$ cat src/rtl/ball_court.sv
// Ball engine: moves a one-hot ball between two player ends, decodes hit windows and exits.
// Optional macro BALL_COURT_SPEEDUP_EN shortens the step period on each valid return.
module ball_court #(
    parameter int COURT_LEN  = 16,
    parameter int HIT_ZONE   = 2,
    parameter int TICK_DIV   = 12500000,
    parameter int MIN_DIV    = 2500000,
    parameter int SPEED_STEP = 500000
) (
    input  logic                 clk,
    input  logic                 rst,
    input  logic                 start_game,
    input  logic                 squash_en,
    input  logic                 serve,
    input  logic                 return_p1,
    input  logic                 return_p2,
    input  logic                 match_p1,
    input  logic                 match_p2,
    output logic                 hittable_p1,
    output logic                 hittable_p2,
    output logic [COURT_LEN-1:0] ball_pos,
    output logic                 ball_dir,
    output logic [7:0]           rally_cnt,
    output logic                 point_over
);

    // state      | meaning
    // S_IDLE     | no game, ball hidden
    // S_SERVE    | ball parked at server's end, waiting for serve
    // S_TRAVEL   | ball stepping along the court
    localparam logic [1:0] S_IDLE   = 2'd0;
    localparam logic [1:0] S_SERVE  = 2'd1;
    localparam logic [1:0] S_TRAVEL = 2'd2;

    localparam int PW = $clog2(TICK_DIV + 1);
    localparam int AW = $clog2(COURT_LEN);

    localparam logic [AW-1:0] LAST   = AW'(COURT_LEN - 1);
    localparam logic [AW-1:0] HZ_LO  = AW'(HIT_ZONE);
    localparam logic [AW-1:0] HZ_HI  = AW'(COURT_LEN - HIT_ZONE);
    localparam logic [PW-1:0] TICK_P = PW'(TICK_DIV);

    logic [1:0]    state_q,  state_d;
    logic [AW-1:0] pos_q,    pos_d;
    logic          dir_q,    dir_d;
    logic          server_q, server_d;
    logic [7:0]    rally_q,  rally_d;
    logic [PW-1:0] period_q, period_d;
    logic [PW-1:0] cnt_q,    cnt_d;
    logic          point_q,  point_d;

    logic          hit1, hit2, ret_ok, tick;
    logic [PW-1:0] period_ret;

`ifdef BALL_COURT_SPEEDUP_EN
    localparam logic [PW-1:0] MIN_P  = PW'(MIN_DIV);
    localparam logic [PW-1:0] STEP_P = PW'(SPEED_STEP);
    // period never drops below MIN_P, so the subtraction below cannot wrap
    assign period_ret = ((period_q - MIN_P) >= STEP_P) ? (period_q - STEP_P) : MIN_P;
`else
    logic unused_speed_params;
    assign unused_speed_params = ^{MIN_DIV, SPEED_STEP};
    assign period_ret = period_q;
`endif

    assign hit1   = (state_q == S_TRAVEL) && !dir_q && (pos_q < HZ_LO);
    assign hit2   = (state_q == S_TRAVEL) && dir_q && (pos_q >= HZ_HI) && !squash_en;
    assign ret_ok = (return_p1 && hit1) || (return_p2 && hit2);
    assign tick   = (cnt_q == (period_q - PW'(1)));

    always_comb begin
        state_d  = state_q;
        pos_d    = pos_q;
        dir_d    = dir_q;
        server_d = server_q;
        rally_d  = rally_q;
        period_d = period_q;
        cnt_d    = cnt_q;
        point_d  = 1'b0;

        if (!start_game || match_p1 || match_p2) begin
            state_d  = S_IDLE;
            pos_d    = '0;
            dir_d    = 1'b1;
            server_d = 1'b0;
            rally_d  = '0;
            period_d = TICK_P;
            cnt_d    = '0;
        end else begin
            case (state_q)
                S_IDLE: begin
                    state_d  = S_SERVE;
                    server_d = 1'b0;
                    pos_d    = '0;
                    dir_d    = 1'b1;
                end
                S_SERVE: begin
                    if (serve) begin
                        state_d  = S_TRAVEL;
                        dir_d    = !server_q;
                        rally_d  = '0;
                        period_d = TICK_P;
                        cnt_d    = '0;
                    end
                end
                S_TRAVEL: begin
                    if (ret_ok) begin
                        dir_d    = !dir_q;
                        cnt_d    = '0;
                        rally_d  = (rally_q == 8'hFF) ? rally_q : rally_q + 8'd1;
                        period_d = period_ret;
                    end else if (tick) begin
                        cnt_d = '0;
                        if (!dir_q && pos_q == '0) begin
                            state_d  = S_SERVE;
                            point_d  = 1'b1;
                            server_d = 1'b0;
                            pos_d    = '0;
                        end else if (dir_q && pos_q == LAST) begin
                            if (squash_en) begin
                                dir_d = 1'b0;
                                pos_d = LAST - AW'(1);
                            end else begin
                                state_d  = S_SERVE;
                                point_d  = 1'b1;
                                server_d = 1'b1;
                                pos_d    = LAST;
                            end
                        end else begin
                            pos_d = dir_q ? pos_q + AW'(1) : pos_q - AW'(1);
                        end
                    end else begin
                        cnt_d = cnt_q + PW'(1);
                    end
                end
                default: state_d = S_IDLE;
            endcase

            // squash mode has no player 2, so any pending p2 serve reverts to p1
            if (state_d == S_SERVE && state_q != S_SERVE && squash_en) begin
                server_d = 1'b0;
                pos_d    = '0;
            end
        end
    end

    always_ff @(posedge clk or negedge rst) begin
        if (!rst) begin
            state_q  <= S_IDLE;
            pos_q    <= '0;
            dir_q    <= 1'b1;
            server_q <= 1'b0;
            rally_q  <= '0;
            period_q <= TICK_P;
            cnt_q    <= '0;
            point_q  <= 1'b0;
        end else begin
            state_q  <= state_d;
            pos_q    <= pos_d;
            dir_q    <= dir_d;
            server_q <= server_d;
            rally_q  <= rally_d;
            period_q <= period_d;
            cnt_q    <= cnt_d;
            point_q  <= point_d;
        end
    end

    always_comb begin
        ball_pos = '0;
        if (state_q != S_IDLE) ball_pos[pos_q] = 1'b1;
    end

    assign hittable_p1 = hit1;
    assign hittable_p2 = hit2;
    assign ball_dir    = dir_q;
    assign rally_cnt   = rally_q;
    assign point_over  = point_q;

endmodule

$ cat config.mk
export PLATFORM = asap7
export DESIGN_NAME = ball_court
export DESIGN_NICKNAME = d
export VERILOG_FILES = /design/src/rtl/ball_court.sv
export SDC_FILE = /design/constraint.sdc
export NUM_CORES = 1
export LEC_CHECK = 0
export ABC_AREA = 1
export BUFFER_PORTS_ARGS = -buffer_cell BUFx4_ASAP7_75t_R
export CAP_MARGIN = 20
export CORE_ASPECT_RATIO = 0.9
export CORE_MARGIN = 1
export CORE_UTILIZATION = 54
export CORNER = BC
export DETAILED_ROUTE_END_ITERATION = 10
export GPL_TIMING_DRIVEN = 0
export PLACE_DENSITY = 0.78
export SYNTH_ARGS = -nofsm -noshare
export SYNTH_HDL_FRONTEND = slang
export SYNTH_SLANG_ARGS = --single-unit
$ cat constraint.sdc
# times in ps, capacitances in fF
create_clock -name clk -period 240 [get_ports clk]
set_input_delay 12 -clock clk [delete_from_list [all_inputs] [get_ports clk]]
set_output_delay 12 -clock clk [all_outputs]
set_load 0.5 [all_outputs]
==> flow_summary.toml, run 1 <==
[status]
status = "finished, final reports clean"

[placed_design]
dp_hpwl_um = 666
placed_area_um2 = 56.2
place_congestion = 0.557
numPortBuffers = 36
dp_slack_ps = -13.4

[global_routing]
grt_usage = 0.0826
grt_pass1_vias = 3302
grt_max_degree = 41
grt_pass1_wl_mm = 1.47
grt.overflow.total = 0

[sta]
fmax_mhz = 4360
slew_viol_final = 0
rsz0062_at_grt = "false"
finalHoldWorstSlack_ps = 3.70
setup_slack_ps = 10.4
setup_viol = 0
clock_skew_ps = 4.65
tightest_slew_ps = 135
post-route-period-util = 0.957
hold_viol = 0
period_needed_ps = 230
relSlewSlack = 0.577

[synthesis]
synth_top_cell_by_area = "DFFASRHQNx1"
synth.area.top_cells = "DFFASRHQNx1, NAND2x1, NOR2x1"
syn_area_um2 = 48.8
yosysUniqueCellTypes = 30
ys_ff_latch = 41
synth_area_per_cell_um2 = 0.126
yosysTopAreaCellShare = 0.318
ys.warnings.count = 1
seq_area_frac_synth = 0.318
postSynthCellCount = 389

[clock_network]
clk_path_buf_depth = 2
clkTransAtPathRegs_ps = 29
cts-htree-levels = 2
cts_buffers = 5
cts_root_buffer = "BUFx2"
cts_sinks = 41
insertion_delay_ps = 40
cts_tree = "done"

[die]
num_rows = 33
num_io_pins = 37
fp.dieH_um = 11.0
start_util = 0.549
die_area_um2 = 133
coreArea_um2 = 89.0
die_x_um = 12.0

[route]
m4_length_um = 67
vias = 3534
antenna_left = 0
viasPerCell = 6.27
drt-m2-wl_um = 362
totalWireLength_um = 895
wl_per_cell_um = 1.59
drt-initial-drc-count = 63
drc = 0
wl_m3_um = 440
drt-pass1-iter-count = 4

[finish]
diodes = 0
area_delta_synth_final_pct = 21.3
drive_gt1_frac = 0.273
nets = 507
post-route-util = 0.666
postLayoutCellArea_um2 = 59.2

[setup_path]
critPathMaxStageDelay_ps = 55
arrival_ps = 257
cp_data_required_time_ps = 268
path_class = "flip-flop to flip-flop"
crit_chain = "INVx4, NAND2x1, NAND2x1, NOR2x2, INVx2, AND3x1, XOR2x2, NOR2x1"
cp_max_fo = 10
slowest_stage = "DFFASRHQNx1"
worst_setup_path_start_kind = "flip-flop"
cp-end-kind = "flip-flop"
crit_top_cell = "NAND2x1"

[job]
maxCapViolCount = 0

[pwr]
ir_worst_vdd_mv = 1.91
p_per_area_mw_per_mm2 = 5410
p_leak_nw = 33.1
finalPower_mw = 0.320

[worst_hold_path]
holdCritPathClass = "primary input to flip-flop"
worst paths after layout:
kind / start / to / slack, ps / cells past startpoint
max: state_q[0] / cnt_q[3] / 10 / 8
min: serve / state_q[0] / 4 / 4
min reg2reg: server_q / server_q / 44 / 1
max in group asynchronous: rst / cnt_q[22] / 167 / 5
max reg2reg: state_q[0] / cnt_q[3] / 10 / 8
min in group asynchronous: rst / ball_dir / 12 / 5
metrics by stage:
stage	TNS [ps]	instances
finish	0	564
global route	0	564
CTS	0	552
detailed placement	-181	531
global placement	-160	531
floorplan	0	429
cell usage in the layout, fill, tap and decap left out, drive strengths merged:
cell type,Yosys,final
AO22,6,6
AO21,6,6
NOR3,12,12
BUF,9,77
AND4,2,2
OR4,4,4
OR2,1,1
OA21,3,3
OR5,1,1
AND3,27,27
NAND3,13,13
OAI21,17,17
AOI21,9,9
DFFASRHQN,41,41
TIEHI,1,41
NAND2,74,74
XNOR2,3,3
XOR2,17,17
NOR2,62,62
INV,55,56
OR3,1,1
AND2,20,20
OAI22,4,4
FA,1,1
cell type report:
class	instances	area, um2
multi-input cells	283	30.3
plain buffers	9	0.744
fillers	509	29.8
inverters	55	2.49
flip-flops and latches	41	15.5
tie cells	41	1.79
well taps	66	1.92
clock inverters	1	0.0729
clock buffers	7	0.612
repair buffers	61	5.77
synthesized netlist by cell type:
cell type and instances:
NAND2x1 72, BUFx2 8, OR3x1 1, OAI22x1 4
AND4x1 2, OR4x1 4, DFFASRHQNx1 41, NAND3x1 13
AO21x1 6, INVx3 1, NAND2x2 2, AOI21x1 9
FAx1 1, NOR3x1 12, AND3x1 27, OR5x1 1
XNOR2x2 3, INVx1 52, INVx2 1, XOR2x2 17
OA21x2 3, OAI21x1 17, INVx4 1, OR2x2 1
NOR2x1 56, AO22x1 6, TIEHIx1 1, BUFx6f 1
AND2x2 20, NOR2x2 6
worst max-delay path, delay by kind of cell (launching register included):
kind                      cells  cell delay (ps)
xor gates and xnor gates      1               23
buffers and inverters         2               42
and+or+nand+nor               5               94
DFF                           1               55
repair_timing:
action                                 in CTS  in global routing
hold buffers                                6                  0
resized for setup                           2                  2
setup endpoints to repair                  25                 25
endpoints found under the hold margin      42                  0
pin swaps                                   1                  3
setup buffers                               7                 12
routing by layer:
layer | part of all wire | vias to the layer above | GRT usage
M7 | 0 | - | 0
M6 | 0 | 0 | 0
M5 | 0.028 | 0 | 0.0216
M4 | 0.075 | 32 | 0.0171
M3 | 0.49 | 170 | 0.169
M2 | 0.40 | 1936 | 0.194
M1 | - | 1396 | -
power breakdown:
group	internal, mW	switching [mW]	leakage [nW]
sequential	0.140	0.000458	4.10
combinational	0.0124	0.0275	28.6
clock	0.0546	0.0853	0.462
registers in the layout, indices dropped and copies added (netlist names):
name,count
pos_q,4
state_q,2
cnt_q,24
rally_cnt,8
server_q,1
point_over,1
ball_dir,1
logic make-up (layout without fill, tap and decap cells):
group / count (synthesis) / count (layout) / share of synthesized area
xor gates and xnor gates: 20 / 20 / 0.0657
buffers and inverters: 64 / 133 / 0.0660
and+or+nand+nor: 217 / 217 / 0.438
other: 1 / 41 / 0.000896
adders and majority gates: 1 / 1 / 0.00418
DFF: 41 / 41 / 0.318
AOI/OAI and AO/OA: 45 / 45 / 0.107
Power figures use the tool's default switching activity.
==> run 2: changes to the inputs <==
==> config.mk (replaced) <==
export PLATFORM = asap7
export DESIGN_NAME = ball_court
export DESIGN_NICKNAME = d
export VERILOG_FILES = /design/src/rtl/ball_court.sv
export SDC_FILE = /design/constraint.sdc
export NUM_CORES = 1
export LEC_CHECK = 0
export ABC_AREA = 1
export CAP_MARGIN = 20
export CORE_ASPECT_RATIO = 0.9
export CORE_MARGIN = 1
export CORE_UTILIZATION = 55
export CORNER = BC
export DETAILED_ROUTE_END_ITERATION = 10
export DONT_BUFFER_PORTS = 1
export GPL_TIMING_DRIVEN = 0
export PLACE_DENSITY = 0.76
export SYNTH_ARGS = -nofsm -noshare
export SYNTH_HDL_FRONTEND = slang
export SYNTH_SLANG_ARGS = --single-unit
==> run 2 against run 1 <==
Against the previous run: the run now ends with hold timing unresolved; die area down 1.5%; register-to-register slack worse by 3 ps; final area down 5.0%; non-clock buffer count down 28; maximum frequency down 1.2%; flip-flop and latch count unchanged; highest routed layer unchanged.
==> flow_summary.toml, run 2 (synthesis results as in run 1) <==
[setup_path]
worst_r2r_path_depth = 8
worst_setup_path_start_kind = "flip-flop"
rrSetupSlack_ps = 8
cp-end-kind = "flip-flop"
path_class = "flip-flop to flip-flop"
arrival_ps = 268
cp_data_required_time_ps = 275
slowest_stage = "DFFASRHQNx1"
crit_buf_inv = 3
crit_chain = "INVx4, NOR2x2, NAND2x2, INVx3, NAND2x2, NOR2x2, INVx1, OAI22x1"
cp_max_fo = 10
cp_num_cells = 8
critPathMaxStageDelay_ps = 55
crit_family = "simple AND/OR/NAND/NOR gates"

[die]
die_x_um = 11.9
num_rows = 32
num_io_pins = 37
fp.dieH_um = 10.9
coreArea_um2 = 85.4
die_area_um2 = 131
start_util = 0.572

[finish]
post-route-util = 0.659
largest_reg_flops = 24
area_delta_synth_final_pct = 15.2
diodes = 0
drive_gt1_frac = 0.232
nets = 479
top_register = "cnt_q"
mostFrequentLayoutCells = "NAND2x1, NOR2x1, INVx1, DFFASRHQNx1, TIEHIx1"
final_common_cell = "NAND2x1"

[worst_hold_path]
holdCritPathClass = "primary input to async pin"

[global_routing]
grt_pass1_vias = 3175
grt_pass1_wl_mm = 1.48
grt_usage = 0.0864
grt.overflow.total = 0
grt_max_degree = 42

[route]
totalWireLength_um = 911
vias = 3445
viasPerCell = 6.45
antenna_left = 0
drt-initial-drc-count = 42
drc = 0
drt-pass1-iter-count = 3
wl_per_cell_um = 1.71

[sta]
finalHoldWorstSlack_ps = -0.466
tightest_slew_ps = 151
setup_viol = 0
fmax_mhz = 4300
slew_viol_final = 0
hold_viol = 1
relSlewSlack = 0.527
clock_skew_ps = 3.94
period_needed_ps = 232
post-route-period-util = 0.969

[pwr]
p_leak_nw = 30.0
p_per_area_mw_per_mm2 = 5730
finalPower_mw = 0.322
ir_worst_vdd_mv = 2.60

[placed_design]
dp_hpwl_um = 653
place_congestion = 0.555
numPortBuffers = 0

[status]
status = "finished, violations left"
violations = "hold timing"

[clock_network]
cts_tree = "done"
cts_root_buffer = "BUFx2"
cts-htree-levels = 2
insertion_delay_ps = 41
cts_buffers = 5
clk_path_buf_depth = 2
clkTransAtPathRegs_ps = 30
cts_sinks = 41

[job]
maxCapViolCount = 0
==> run 2: cell count changes in the layout (fill, tap and decap cells not counted) <==
cell,delta
BUFx2,+6
INVx2,-1
NAND2x1,-1
NAND2x2,+1
BUFx4,-36
BUFx6f,+1
INVx4,+1
INVx3,+1
==> run 2: what timing repair did <==
action,in CTS,in global routing
cloned,0,0
resized for setup,2,4
setup endpoints to repair,25,17
setup buffers,11,9
endpoints found under the hold margin,46,1
pin swaps,2,1
hold buffers,12,1
==> run 2: area by class of cell <==
cell class	count	area (um2)
well taps	64	1.87
tie cells	41	1.79
repair buffers	33	2.76
fillers	484	29.1
plain buffers	9	0.744
multi-input cells	283	30.3
clock inverters	2	0.160
flip-flops and latches	41	15.5
clock buffers	6	0.539
inverters	55	2.51
==> run 2: path summary, 6_finish.rpt <==
kind	start	endpoint
min in group clk	return_p2	rally_cnt[7]
worst min register to register	server_q	server_q
worst max-delay path	state_q[0]	cnt_q[15]
max in group asynchronous	rst	ball_dir
worst max register to register	state_q[0]	cnt_q[15]
worst min-delay path	rst	pos_q[3]
==> run 2: power breakdown <==
part / internal (mW) / total, mW / switching [mW]
Sequential: 0.140 / 0.141 / 0.000490
Clock: 0.0524 / 0.145 / 0.0928
Combinational: 0.00954 / 0.0364 / 0.0268
Total: 0.202 / 0.322 / 0.120
==> run 2: per-stage QoR <==
step,area [um2],setup slack (ps),setup TNS (ps),hold slack (ps),instances
2_1_floorplan,50.6,8.13,0,-13.8,429
3_3_place_gp,52.5,-11.5,-150,-3.92,493
3_5_place_dp,52.5,-13.6,-185,-4.04,493
4_1_cts,55.2,4.92,0,1.45,524
5_1_grt,56.2,-1.22,-2.49,1.13,534
6_report,56.2,7.53,0,-0.466,534
==> run 2: per-layer routing <==
| metal | GRT usage | routed length [um] | vias to the layer above |
|---|---|---|---|
| M7 | 0 | 0 | - |
| M6 | 0 | 0 | 0 |
| M5 | 0.0204 | 25 | 0 |
| M4 | 0.0264 | 94 | 28 |
| M3 | 0.169 | 448 | 199 |
| M2 | 0.208 | 343 | 1878 |
| M1 | - | - | 1340 |
